`src/rtl/demux2_tdm.sv`:
```
// demux2_tdm
// ----------
// Two-channel time-division demultiplexer. A serial bit stream carries
// alternating channel 0 and channel 1 words, each WIDTH bits long and sent
// MSB first. A sync marker flags the MSB of each channel 0 word. This block
// tracks frame alignment from that marker and rebuilds both words. Each
// completed word appears on its own registered output, together with a
// one-cycle valid strobe.
//
// Parameters
//   WIDTH       bits per channel word (must be >= 2)
//
// Ports
//   clk         system clock, rising edge active
//   rst_n       asynchronous active-low reset
//   din         serial data bit, MSB first within each word
//   din_valid   qualifies din and sync; when low all state holds
//   sync        marks din as the MSB of a channel 0 word
//   out0        last completed channel 0 word
//   out1        last completed channel 1 word
//   out0_valid  one-cycle pulse when out0 updates
//   out1_valid  one-cycle pulse when out1 updates
//   sel         channel that the next valid bit will be routed to
//   err         one-cycle pulse on a sync seen out of frame position

module demux2_tdm #(
  parameter int WIDTH = 8
) (
  input  logic             clk,
  input  logic             rst_n,
  input  logic             din,
  input  logic             din_valid,
  input  logic             sync,
  output logic [WIDTH-1:0] out0,
  output logic [WIDTH-1:0] out1,
  output logic             out0_valid,
  output logic             out1_valid,
  output logic             sel,
  output logic             err
);

  localparam int CW = (WIDTH > 2) ? $clog2(WIDTH) : 1;
  localparam int SW = WIDTH - 1;
  localparam logic [CW-1:0] LAST = CW'(WIDTH - 1);
  localparam logic [CW-1:0] ONE  = CW'(1);

  typedef enum logic [1:0] {
    HUNT = 2'd0,
    CH0  = 2'd1,
    CH1  = 2'd2
  } state_t;

  state_t            state, state_next;
  logic [CW-1:0]     cnt, cnt_next;
  logic [SW-1:0]     sh, sh_next;
  logic [WIDTH-1:0]  out0_next, out1_next;
  logic              out0_valid_next, out1_valid_next;
  logic              sel_next, err_next;

  // A word completes when the current bit is appended to the WIDTH-1 bits
  // already held in the shift register.
  logic [WIDTH-1:0]  word;
  logic [SW-1:0]     sh_shifted;
  logic [SW-1:0]     sh_loaded;
  logic              resync;

  assign word       = {sh, din};
  assign sh_shifted = word[SW-1:0];
  // A new channel 0 word starts with only its MSB in the shift register.
  assign sh_loaded  = SW'(din);

  // A sync is expected only as the first bit of a channel 0 word. A sync
  // anywhere else means that the link has slipped, so the partial word is
  // dropped and framing restarts from this bit.
  assign resync = sync && ((state == CH1) || ((state == CH0) && (cnt != '0)));

  // State register and all output registers.
  always_ff @(posedge clk or negedge rst_n) begin
    if (!rst_n) begin
      state      <= HUNT;
      cnt        <= '0;
      sh         <= '0;
      out0       <= '0;
      out1       <= '0;
      out0_valid <= 1'b0;
      out1_valid <= 1'b0;
      sel        <= 1'b0;
      err        <= 1'b0;
    end else begin
      state      <= state_next;
      cnt        <= cnt_next;
      sh         <= sh_next;
      out0       <= out0_next;
      out1       <= out1_next;
      out0_valid <= out0_valid_next;
      out1_valid <= out1_valid_next;
      sel        <= sel_next;
      err        <= err_next;
    end
  end

  // Next-state logic. Everything holds by default, and the strobes and err
  // default low. As a result, a cycle with din_valid low changes only the
  // pulses, which fall back to zero.
  always_comb begin
    state_next      = state;
    cnt_next        = cnt;
    sh_next         = sh;
    out0_next       = out0;
    out1_next       = out1;
    out0_valid_next = 1'b0;
    out1_valid_next = 1'b0;
    err_next        = 1'b0;

    if (din_valid) begin
      unique case (state)
        HUNT: begin
          if (sync) begin
            sh_next    = sh_loaded;
            cnt_next   = ONE;
            state_next = CH0;
          end
        end

        CH0, CH1: begin
          if (resync) begin
            err_next   = 1'b1;
            sh_next    = sh_loaded;
            cnt_next   = ONE;
            state_next = CH0;
          end else begin
            sh_next = sh_shifted;
            if (cnt == LAST) begin
              cnt_next = '0;
              if (state == CH0) begin
                out0_next       = word;
                out0_valid_next = 1'b1;
                state_next      = CH1;
              end else begin
                out1_next       = word;
                out1_valid_next = 1'b1;
                state_next      = CH0;
              end
            end else begin
              cnt_next = cnt + ONE;
            end
          end
        end

        default: begin
          state_next = HUNT;
          cnt_next   = '0;
        end
      endcase
    end

    // sel is registered from the next state, so it reflects the channel
    // that the following valid bit will belong to.
    sel_next = (state_next == CH1);
  end

endmodule

```
`config.mk`:
```
export PLATFORM = ihp-sg13g2
export DESIGN_NAME = demux2_tdm
export DESIGN_NICKNAME = d
export VERILOG_FILES = /design/src/rtl/demux2_tdm.sv
export SDC_FILE = /design/constraint.sdc
export NUM_CORES = 1
export LEC_CHECK = 0
export BUFFER_PORTS_ARGS = -buffer_cell sg13g2_buf_2
export CAP_MARGIN = 30
export CORE_ASPECT_RATIO = 1.4
export CORE_MARGIN = 20
export CORE_UTILIZATION = 35
export DETAILED_ROUTE_END_ITERATION = 6
export PLACE_DENSITY = 0.67
export SYNTH_ARGS = -nofsm -noshare
export SYNTH_HDL_FRONTEND = slang
export SYNTH_SLANG_ARGS = --single-unit
```
`constraint.sdc`:
```
create_clock -name clk -period 1.93 [get_ports clk]
set_clock_uncertainty 0.2 [all_clocks]
set_input_delay 0.193 -clock clk [delete_from_list [all_inputs] [get_ports clk]]
set_output_delay 0.193 -clock clk [all_outputs]
set_load 0.005 [all_outputs]
```
; Word level (Yosys, flattened, before mapping)
; Cells that the tools add are included.
[op_classes]
addsub = 1
n_eq_ne = 5
muxes = 26
bitwise_logic = 2
n_reduce_logical = 11
[op_table]
columns = op, count
row1 = 2-to-1 mux 7 bit, 2
row2 = one-hot mux 7 bit (2 select lines), 1
row3 = 2-to-1 mux 1 bit, 13
row4 = 2-to-1 mux 2 bit, 5
row5 = AND reduction 5 bit, 2
row6 = 2-to-1 mux 3 bit, 3
row7 = one-hot mux 3 bit (2 select lines), 1
row8 = "== test 2 bit, second input constant", 2
row9 = one-hot mux 2 bit (2 select lines), 1
row10 = "adder 3 x 1 -> 3 bit, second input constant", 1
row11 = "== test 3 bit, second input constant", 1
row12 = AND reduction 3 bit, 1
row13 = nonzero test 3 bit, 1
row14 = "== test 2 x 1 -> 1 bit, second input constant", 1
row15 = logical AND 1 bit, 2
row16 = logical NOT 2 bit, 1
row17 = "inequality test 2 bit, second input constant", 1
row18 = inverter 1 bit, 2
row19 = AND reduction 2 bit, 1
row20 = nonzero test 2 bit, 1
row21 = OR reduction 2 bit, 1
row22 = logical OR 1 bit, 1
[word_totals]
register_bits = 32
out_inout_bits = 20
word_cells = 54

; Logic depth before layout (Yosys ltp)
; Gate-level depths: netlist of the first run.
[depth]
ltp_word = 8
ltp_mapped = 5
depth_no_buf = 4

; Least setup slack after synthesis of the first run
; Ideal clock, no wire load.
[synth_path]
path_kind = flip-flop to flip-flop
startpoint = reg state[1]
endpoint = reg out1[1]
t_arrival_ns = 0.881
slack_ns = 0.727
stages_incl_launch_ff = 6
n_path_buf = 1
period_less_slack_ns = 1.203
cell_sequence = dfrbpq_1 -> nor2b_2 -> nand4_1 -> nor2_2 -> buf_8 -> mux2_1
[synth_between]
elab_chain_len = 6
elab_cells_between_ends = 9
cone_classes = eq/ne (2) / bitwise (2) / reduce/logical (5)
[synth_lines]
columns = element, line
row1 = from (decl), 53  ; state_t state, state_next;
row2 = from (signal assigned), 90  ; state <= state_next;
row3 = == test 2 x 1 -> 1 bit, "75, 116, 135"
row4 = logical AND 1 bit, 75  ; assign resync = sync && ((state == CH1) || ((state == CH0) && (cnt != '0)));
row5 = logical OR 1 bit, 75
row6 = logical AND 1 bit, 75
row7 = inverter 1 bit (no line), n/a
row8 = AND reduction 5 bit (no line) *, n/a
row9 = to (signal assigned), 94  ; out1 <= out1_next;
row10 = to (decl), 35  ; output logic [WIDTH-1:0] out1,
; Every way passes the cells marked *; elsewhere a longest branch is shown, timed or not.
; A chain may end at the register's enable or synchronous reset.

; Worst setup path after layout of the first run
[layout_path]
startpoint = reg state[1]
endpoint = reg out1[5]
; The elaborated chain is that of the path after synthesis.

==> summary.md, run 1 <==
| Metric | Value |
|---|---|
| Outcome | complete, no violations |
| Yosys top cell by area | dfrbpq_1 |
| Syn_area_per_cell | 21.3 µm² |
| Clk buf depth | 2 |
| Fillers | ~430 |
| Max VDD drop | approximately 2.5 mV |
| Vias | 982 |
| Hold Fails Final Rpt | 0 |
| Share of cells above drive strength 1 | 24.4% |
| # IOs | 25 |
| Area Growth Syn to Fin | 14.8% |
| PortBufs | 24 |
| Vias in the first global route | 977 |
| Pint | between 1 and 1.5 mW |
| DRT antenna net count | 0 |
| Core Region | 7080 µm² |
| Die width | around 110 µm |
| End of the worst hold path | sh[6] |
| Synthesis-stage register bit count | 32 |
| GPL Wtd Cong | 0.472 |
| Vias/cell | 6.14 |
| # setup viols final | 0 |
| N_taps | 0 |
| Placed cell areas | 2740 µm² |
| Clock Sink Count | 32 |
| Critical Path Start Type | flop |
| Syn_nets | roughly 130 |
| Reg power frac | 66.7% |
| Worst-case reg-to-reg path depth | 5 |
| FMAX | around 640 MHz |
| Most frequent cells in the layout | dfrbpq_1, buf_2, mux2_1 |
| Root Driver | buf_4 |
| GRT overflow | 0 |
| Setup Buffers After CTS | 0 |
| Relative slew slack | 89.2% |
| # hold bufs at CTS | 4 |
| PostCTS Resize Cnt | 0 |
| Power, Total | 1.68 mW |
| Power Density | 570 nW/µm² |
| Antenna cells | 0 |
| Lkg Pwr | between 200 and 300 nW |
| Design area | a little under 3000 µm² |
| Cell variety after synth | 24 |
| Clock power frac | about a fifth |
| DRC | 0 |
| WL final | about 4.2 mm |
| Yosys warns | 1 |
| Hold Path Depth | 2 |
| Drt initial violations | 88 |
| Reg2reg end | out1[5] |
| Hpwl dp | between 3 and 4 mm |
| RSZ-0062 raised after global routing | no |
| Synth area leaders | dfrbpq_1, mux2_1, o21ai_1, nand2_1, buf_8 |
| Sw Pwr | roughly 330 µW |
| Netlist Area Pre-Place | roughly 2600 µm² |
| Max-fanout violation count | 0 |
| TNS Setup | 0 ns |
| Crit-path max FO | 8 |
| Pre-antenna DRT Iters | 4 |
| TritonCTS clock tree | done |
| Crit path kind | reg2reg |
| Final min period | 1.57 ns |
| Sequential-to-total area share from yosys stat | 61.2% |
| Commonest non-fill, non-tap cell in the layout | dfrbpq_1 |
| Clock Latency Late Sink | 0.22 ns |
| Row Count | 26 |
| Synth top area share | 61.2% |
| Largest net degree at the start of global routing | 9 |
| Slew Viols, Final | 0 |
| Routed WL per cell | between 20 and 30 µm |
| Initial Util | 36.2% |
| Setup crit end kind | flop |
| Cells after synthesis | 120 |
| Final Net Count | approximately 170 |
| R2R setup slack | 0.36 ns |
| Slew @ Worst Pin | 0.271 ns |
| Crit share post-route | ~81% |
| Reg-to-reg startpoint | state[1] |
| WP data arrival | 1.47 ns |
| Sw Ratio | between 10% and 20% |
| Reg clk slew, reported paths | 0.04 ns |
| Total Routing Usage GR | 4.02% |
| Die area | 15900 µm² |
| Max_cap viols | 0 |
| CTS Buf Count | 9 |
| Vert. Die Dim | approximately 140 µm |
| Worst Hold Class | reg2reg |
| H-tree lvl count | 3 |
| CP Data Required Time | 1.83 ns |
| Hold path start | sh[6] |
| Initial antenna violation count | 0 |
| Gate power share | 14.4% |
| First-pass GRT wire length | 6.52 mm |
[critical path, stage by stage, from the launching register on]
cell,delay (ns)
dfrbpq_1,0.28
nor2b_2,0.19
nand4_1,0.19
nor2_2,0.19
buf_1,0.21
mux2_1,0.20
[kinds of logic (layout without fill, tap and decap cells)]
logic type	after synthesis	after routing	share of synthesized area (%)
xor+xnor	1	1	0.567
mux	17	17	12.0
compound gates	19	19	7.16
simple gates	41	41	14.2
flops	32	32	61.2
buf+inv	10	50	4.75
[through the flow]
step / util [%] / instances / hold slack (ns) / setup WS [ns]
floorplan: - / 120 / 0.0722 / 0.727
global placement: 38.8 / 147 / 0.0916 / 0.407
detailed placement: 38.8 / 147 / 0.0916 / 0.377
CTS: 41.5 / 160 / 0.102 / 0.361
global route: 41.5 / 160 / 0.120 / 0.260
finish: 41.5 / 160 / 0.0987 / 0.359
[state kept, by name, indices dropped and copies added, names as in the netlist]
name,flops
out0,8
out1,8
sh,7
cnt,3
state,2
err,1
out0_valid,1
out1_valid,1
sel,1
[layout make-up]
| class | count | area, µm² | area share, % |
|---|---|---|---|
| inverter | 5 | 27.2 | 0.926 |
| clock buffer | 9 | 131 | 4.44 |
| sequential | 32 | 1570 | 53.3 |
| timing repair buffer | 36 | 343 | 11.7 |
| multi-input combinational | 78 | 871 | 29.6 |
[worst max-delay path by stage]
stage                         from  endpoint  slack, ns  cells past startpoint
after floorplan           state[1]   out1[1]       0.73                      5
after global placement    state[1]   out1[7]       0.41                      5
after global routing      state[1]   out1[5]       0.26                      5
after CTS                 state[1]   out1[5]       0.36                      5
after detailed placement  state[1]   out1[5]       0.38                      5
final                     state[1]   out1[5]       0.36                      5
[per-layer routing]
metal,wire length (µm),vias up,track usage [%]
Metal1,-,520,-
Metal2,2450,443,11.6
Metal3,1650,19,5.34
Metal4,72,0,0
Metal5,0,-,0
[power groups by stage]
stage          registers, mW  logic, mW  clock network [mW]
6_report                1.12      0.241               0.317
5_1_grt                 1.13      0.268               0.348
4_1_cts                 1.12      0.245               0.328
3_5_place_dp            1.13      0.236                   0
3_3_place_gp            1.12      0.228                   0
2_1_floorplan           1.11      0.167                   0
[synth_stat cells (all sizes together)]
cell type  count
nor2b          3
a21oi          2
or2            1
a22oi          2
nand2b         7
inv            5
o21ai         13
nand2         13
nor4           2
xor2           1
nand3          2
mux2          17
a21o           2
buf            5
nor2           6
nor3           3
nand4          2
and2           1
nand3b         1
dfrbpq        32
(Power assumes the default switching activity.)
==> inputs of run 2 (changes only) <==
--- a/config.mk
+++ b/config.mk
@@ -11,7 +11,7 @@
 export CORE_MARGIN = 20
 export CORE_UTILIZATION = 35
 export DETAILED_ROUTE_END_ITERATION = 6
-export PLACE_DENSITY = 0.67
+export PLACE_DENSITY = 0.69
 export SYNTH_ARGS = -nofsm -noshare
 export SYNTH_HDL_FRONTEND = slang
 export SYNTH_SLANG_ARGS = --single-unit
==> constraint.sdc (replaced) <==
create_clock -name clk -period 1.3 [get_ports clk]
set_clock_uncertainty 0.2 [all_clocks]
set_input_delay 0.13 -clock clk [delete_from_list [all_inputs] [get_ports clk]]
set_output_delay 0.13 -clock clk [all_outputs]
set_load 0.005 [all_outputs]
==> run 2 against run 1 <==
Compared with the run above:
- total power is 51% higher
- global-route usage up 0.066 points
- clock power increased by 47%
- critical path type is now in2reg
- largest cell class unchanged
- final cell count up 7.5%
- non-clock buffer count up 12
- highest routed layer unchanged
- hold slack improved by 0.011 ns
- combinational power increased by 71%
- sequential power increased by 48%
- largest power group unchanged
- worst setup slack worse by 0.31 ns
- sequential cell count stayed put
==> summary.md, run 2 (synthesized netlist as in run 1, its figures left out) <==
| Metric | Value |
|---|---|
| Vias in the first global route | 1032 (+5.6%) |
| RSZ-0062 raised after global routing | yes |
| Power Density | 819 nW/µm² (+44%) |
| Crit-path max cell delay | 0.35 ns (+0.07 ns) |
| Critical-path cell list | dlygate4sd3_1 > buf_4 > nand4_1 > nor2_2 > buf_4 > mux2_1 |
| Buffers & Inverters on Critical Path | 3 (+2) |
| Vias/cell | 6.33 (+3.1%) |
| Reg-to-reg startpoint | state[0] |
| Crit share post-route | 96.4% |
| Routed WL per cell | 26.2 µm (+0.38%) |
| Hold_ws | 0.110 ns (+0.0109 ns) |
| WL final | 4.50 mm (+7.9%) |
| Setup crit end kind | flop |
| Clock Sink Count | 32 (unchanged) |
| Final core utilization | 43.7% (+2.2 points) |
| Clock Latency Late Sink | 0.22 ns (about the same) |
| Core Region | 7080 µm² (unchanged) |
| Hold Path Depth | 2 (unchanged) |
| Clock power frac | 18.4% (-0.5 points) |
| GRT overflow | 0 (unchanged) |
| Lkg Pwr | 266 nW (-3.0%) |
| Vert. Die Dim | 141 µm (unchanged) |
| Initial Util | 36.2% (unchanged) |
| Register area | 1570 µm² (+0.12%) |
| TritonCTS clock tree | done |
| Hold Fails Final Rpt | 0 (unchanged) |
| Fillers | 425 (-0.47%) |
| R2R setup slack | 0.06 ns (-0.30 ns) |
| H-tree lvl count | 3 (unchanged) |
| Hold path start | sh[6] |
| Area Growth Syn to Fin | 20.8% |
| CP Data Required Time | 1.20 ns (-0.63 ns) |
| Gate power share | 16.2% (+1.8 points) |
| GPL Wtd Cong | 0.473 (+0.23%) |
| Max-fanout violation count | 0 (unchanged) |
| Reg clk slew, reported paths | 0.04 ns (about the same) |
| # setup viols final | 0 (unchanged) |
| Design area | 3090 µm² (+5.2%) |
| Area of the multi-input gates | 880 µm² (+1.0%) |
| Die area | 15900 µm² (unchanged) |
| Drt initial violations | 58 (-34%) |
| Worst Hold Class | reg2reg |
| Hpwl dp | 3.46 mm (+10%) |
| Row Count | 26 (unchanged) |
| First-pass GRT wire length | 6.74 mm (+3.3%) |
| Reg power frac | 65.4% (-1.3 points) |
| Critical Path Start Type | input port |
| Worst setup endpoint | out0[3] |
| DRC | 0 (unchanged) |
| Initial antenna violation count | 0 (unchanged) |
| CTS Buf Count | 9 (unchanged) |
| Layout Cells excl Fill | 172 (+7.5%) |
| Antenna cells | 0 (unchanged) |
| Max_cap viols | 0 (unchanged) |
| DRT antenna net count | 0 (unchanged) |
| Biggest regs | out0: 8 flops, out1: 8 flops, sh: 7 flops |
| Slew @ Worst Pin | 0.218 ns (-0.0524 ns) |
| Largest net degree at the start of global routing | 9 (unchanged) |
| Worst-case reg-to-reg path depth | 6 (+1) |
| WP data arrival | 1.15 ns (-0.32 ns) |
| Pint | 2.03 mW (+51%) |
| Commonest non-fill, non-tap cell in the layout | dfrbpq_1 |
| Crit-path max FO | 8 (unchanged) |
| FMAX | roughly 800 MHz |
| Outcome | complete, no violations |
| CP Depth | 6 (+1) |
| # IOs | 25 (unchanged) |
| Reg2reg end | cnt[1] |
| Sw Pwr | 505 µW (+52%) |
| Final min period | about 1.3 ns |
| Slew Viols, Final | 0 (unchanged) |
| Critical path's slowest cell | dlygate4sd3_1 |
| N_taps | 0 (unchanged) |
| TNS Setup | 0 ns (unchanged) |
| Vias | 1088 (+11%) |
| Placed cell areas | 2820 µm² (+2.9%) |
| Pre-antenna DRT Iters | 4 (unchanged) |
| PortBufs | 24 (unchanged) |
| Total Routing Usage GR | 4.09% (+0.066 points) |
| Relative slew slack | 91.3% (+2.1 points) |
| Critical Path Start | din_valid |
| Clk buf depth | 2 (unchanged) |
| Top delay family on crit path | buffers and inverters |
| Sw Ratio | 19.9% (+0.15 points) |
| Most frequent cells in the layout | dfrbpq_1, buf_2, mux2_1 |
| Die width | 112 µm (unchanged) |
| Share of cells above drive strength 1 | 26.7% (+2.4 points) |
| Max VDD drop | 3.48 mV (+40%) |
| Crit path kind | in2reg |
| Final Net Count | 179 (+7.2%) |
| Dpl cells | 154 (+4.8%) |
| Most used cell, CP | buf_4 |
| Root Driver | buf_4 |
run 2: cell count changes in the layout (fill, tap and decap cells not counted):
cell,before,now
and2_1,1,0
and2_2,0,1
buf_1,7,13
buf_4,9,12
buf_8,0,1
dfrbpq_1,32,31
dfrbpq_2,0,1
dlygate4sd3_1,4,6
nor3_1,3,2
nor3_2,0,1
run 2: per-stage QoR:
| step | worst slack, ns | total power [mW] |
|---|---|---|
| 5_1_grt | -0.00692 | 2.63 |
| 2_1_floorplan | 0.0972 | 1.89 |
| 3_5_place_dp | -0.0453 | 2.05 |
| 6_report | 0.0472 | 2.53 |
| 3_3_place_gp | 0.0572 | 2.01 |
| 4_1_cts | 0.0148 | 2.53 |
run 2: how the worst min path moves through the flow:
stage / endpoint / slack, ns
after floorplan: cnt[0] / 0.03
after global placement: sh[6] / 0.09
after CTS: out0_valid / 0.1
final: sh[6] / 0.11
after global routing: out1[2] / 0.12
after detailed placement: sh[6] / 0.1
run 2: layout make-up:
| cell class | count | area share (%) |
|---|---|---|
| Clock buffer | 9 | 4.22 |
| Multi-Input combinational cell | 78 | 28.4 |
| Timing Repair Buffer | 48 | 15.7 |
| Sequential cell | 32 | 50.7 |
| Inverter | 5 | 0.880 |
run 2: repair_timing:
item / in CTS / in global routing
setup buffers: 1 / 2
hold buffers: 6 / 0
gates resized for setup: 1 / 5
pin swaps: 1 / 1
cloned: 0 / 0
endpoints found under the hold margin: 13 / 0
setup endpoints to repair: 4 / 11
run 2: power by group through the flow:
stage / Sequential [mW] / Clock, mW / Combinational, mW
CTS: 1.65 / 0.478 / 0.399
detailed placement: 1.67 / 0 / 0.379
global route: 1.67 / 0.512 / 0.446
finish: 1.66 / 0.466 / 0.411
floorplan: 1.65 / 0 / 0.248
global placement: 1.66 / 0 / 0.356
run 2: layer usage:
layer | share of wire (%) | routed length [µm] | global-route usage, %
Metal5 | 0 | 0 | 0
Metal2 | 56 | 2520 | 12.1
Metal3 | 39 | 1740 | 5.14
Metal4 | 5.4 | 244 | 0
run 2: tightest hold or removal path: stages (launching register included):
cell and delay (ns):
dfrbpq_1 0.20, nand2_1 0.04, o21ai_1 0.04
==> inputs of run 3 (changes only) <==
==> constraint.sdc (replaced) <==
create_clock -name clk -period 1.1 [get_ports clk]
set_clock_uncertainty 0.2 [all_clocks]
set_input_delay 0.11 -clock clk [delete_from_list [all_inputs] [get_ports clk]]
set_output_delay 0.11 -clock clk [all_outputs]
set_load 0.005 [all_outputs]
==> run 3 against run 2 <==
Compared with the run above:
- die area is the same
- sequential cell count is the same
- clock power is 38% higher
- first-iteration DRC count up 1.7%
- final cell count grew 12%
- non-clock buffer count grew 14
- sequential power increased by 17%
- core utilization grew 2.7 points
- the flow now finishes with violations (negative hold slack, negative setup slack)
- global-route usage increased by 0.11 points
- critical endpoint is now out1[0]
==> summary.md, run 3 (synthesized netlist as in run 1, its figures left out) <==
| Metric | Value |
|---|---|
| DRC | 0 (unchanged) |
| Crit-path max FO | 3 (-5) |
| Placed cell areas | 3000 µm² (+6.4%) |
| Hpwl dp | 3.43 mm (-0.85%) |
| N_taps | 0 (unchanged) |
| Clock Latency Late Sink | 0.22 ns (about the same) |
| Design area | 3290 µm² (+6.2%) |
| Die width | 112 µm (unchanged) |
| Clock Sink Count | 32 (unchanged) |
| Slew @ Worst Pin | 0.192 ns (-0.0267 ns) |
| Max_cap viols | 0 (unchanged) |
| Slew Viols, Final | 0 (unchanged) |
| Worst Hold Class | in2reg |
| Root Driver | buf_4 |
| Hold Fails Final Rpt | 3 (+3) |
| Drt initial violations | 59 (+1.7%) |
| Crit-path max cell delay | 0.19 ns (-0.16 ns) |
| Failing checks | negative hold slack, negative setup slack |
| Final Net Count | 193 (+7.8%) |
| Final min period | 1.21 ns |
| Pre-antenna DRT Iters | 4 (unchanged) |
| Outcome | complete, but fails checks |
| Critical-path cell list | nor2b_2 > nand4_1 > nor2_2 > buf_2 > mux2_1 |
| Fillers | 432 (+1.6%) |
| RSZ-0062 raised after global routing | yes |
| FMAX | 827 MHz |
| TritonCTS clock tree | done |
| WP data arrival | 1.11 ns (-0.04 ns) |
| Area Growth Syn to Fin | 28.3% |
| WL final | 4.55 mm (+0.98%) |
| Vert. Die Dim | 141 µm (unchanged) |
| Vias in the first global route | 1097 (+6.3%) |
| H-tree lvl count | 3 (unchanged) |
| Antenna cells | 0 (unchanged) |
| Final core utilization | 46.4% (+2.7 points) |
| Power Density | 966 nW/µm² (+18%) |
| # hold bufs at CTS | 4 (-2) |
| Most frequent cells in the layout | buf_2, buf_1, dfrbpq_1 |
| Clk buf depth | 2 (unchanged) |
| Critical Path Start Type | flop |
| Relative slew slack | 92.4% (+1.1 points) |
| CTS Buf Count | 9 (unchanged) |
| Crit share post-route | 110% |
| # IOs | 25 (unchanged) |
| Power, Total | 3.17 mW (+25%) |
| DRT antenna net count | 0 (unchanged) |
| PortBufs | 24 (unchanged) |
| Commonest non-fill, non-tap cell in the layout | buf_2 |
| Setup crit end kind | flop |
| Crit path kind | reg2reg |
| Dpl cells | 169 (+9.7%) |
| Top delay family on crit path | simple AND/OR/NAND/NOR gates |
| Reg clk slew, reported paths | 0.04 ns (about the same) |
| Routed WL per cell | 23.6 µm (-10%) |
| Total Routing Usage GR | 4.19% (+0.11 points) |
| Hold_ws | -0.103 ns (-0.213 ns) |
| Buffers & Inverters on Critical Path | 1 (-2) |
| Lkg Pwr | 253 nW (-4.8%) |
| Core Region | 7080 µm² (unchanged) |
| Initial antenna violation count | 0 (unchanged) |
| Biggest regs | out0: 8 flops, out1: 8 flops, sh: 7 flops |
| Die area | 15900 µm² (unchanged) |
| TNS Setup | -1.82 ns (-1.82 ns) |
| Layout Cells excl Fill | 193 (+12%) |
| Max-fanout violation count | 0 (unchanged) |
| Row Count | 26 (unchanged) |
| Vias | 1077 (-1.0%) |
| First-pass GRT wire length | 6.96 mm (+3.2%) |
| Vias/cell | 5.58 (-12%) |
| Initial Util | 36.2% (unchanged) |
| # setup viols final | 25 (+25) |
| Max VDD drop | 2.92 mV (-16%) |
| Largest net degree at the start of global routing | 9 (unchanged) |
| GPL Wtd Cong | 0.472 (-0.38%) |
| Critical path's slowest cell | dfrbpq_2 |
| Share of cells above drive strength 1 | 29.5% (+2.8 points) |
| GRT overflow | 0 (unchanged) |
| CP Data Required Time | 1.00 ns (-0.20 ns) |
| PnR worst setup slack | -0.110 ns (-0.157 ns) |
-- run 3: changes by cell type in the layout (fill, tap and decap cells not counted) --
cell and delta:
buf_1 +16, buf_2 +6, buf_8 +3, buf_4 -2
dfrbpq_1 -2, dfrbpq_2 +2, dlygate4sd3_1 -2, a21oi_1 -1
a21oi_2 +1, nand2_1 -1, nand2_2 +1
-- run 3: worst register-to-register path: cells and delay by family (launching register included) --
family | cells | stage delay [ns]
buffers and inverters | 1 | 0.11
flip-flops | 1 | 0.19
AND/OR/NAND/NOR | 3 | 0.43
multiplexers | 1 | 0.15
-- run 3: power breakdown --
group / switching (mW) / internal, mW / total (mW)
registers: 0.0954 / 1.84 / 1.94
clock network: 0.274 / 0.370 / 0.644
logic: 0.273 / 0.319 / 0.592
total: 0.642 / 2.53 / 3.17
-- run 3: final timing paths --
path	end	cells past startpoint	start	slack (ns)
min	out0[0]	2	din	-0.10
max in group asynchronous	sel	3	rst_n	0.16
min reg2reg	sh[6]	2	sh[6]	0.10
max	out1[0]	5	state[1]	-0.11
max reg2reg	out1[0]	5	state[1]	-0.11
min in group asynchronous	out1[6]	2	rst_n	0.28
-- run 3: layout make-up --
class                   count  area, µm²  area share [%]
multi-input cells          78        889            27.1
clock buffers              16        181            5.52
inverters                   5       27.2           0.828
repair buffers             62        615            18.7
flip-flops and latches     32       1570            47.9
-- run 3: what timing repair did --
| item | CTS | global route |
|---|---|---|
| resized for setup | 3 | 4 |
| pin swaps | 2 | 6 |
| setup buffers | 8 | 6 |
| hold endpoints to repair | 11 | 3 |
| setup endpoints to repair | 24 | 28 |
-- run 3: stage by stage --
stage | worst slack [ns] | hold slack, ns
after global routing | -0.162 | -0.119
final | -0.110 | -0.103
after detailed placement | -0.0923 | 0.0985
after floorplan | -0.0295 | 0.00701
after CTS | -0.0978 | -0.107
after global placement | -0.0614 | 0.0915
-- run 3: per-layer routing --
layer,up-vias,GRT usage (%),wire (µm)
Metal2,469,12.3,2740
Metal4,0,0,88
Metal3,23,5.41,1720
Metal5,-,0,0
Metal1,585,-,-
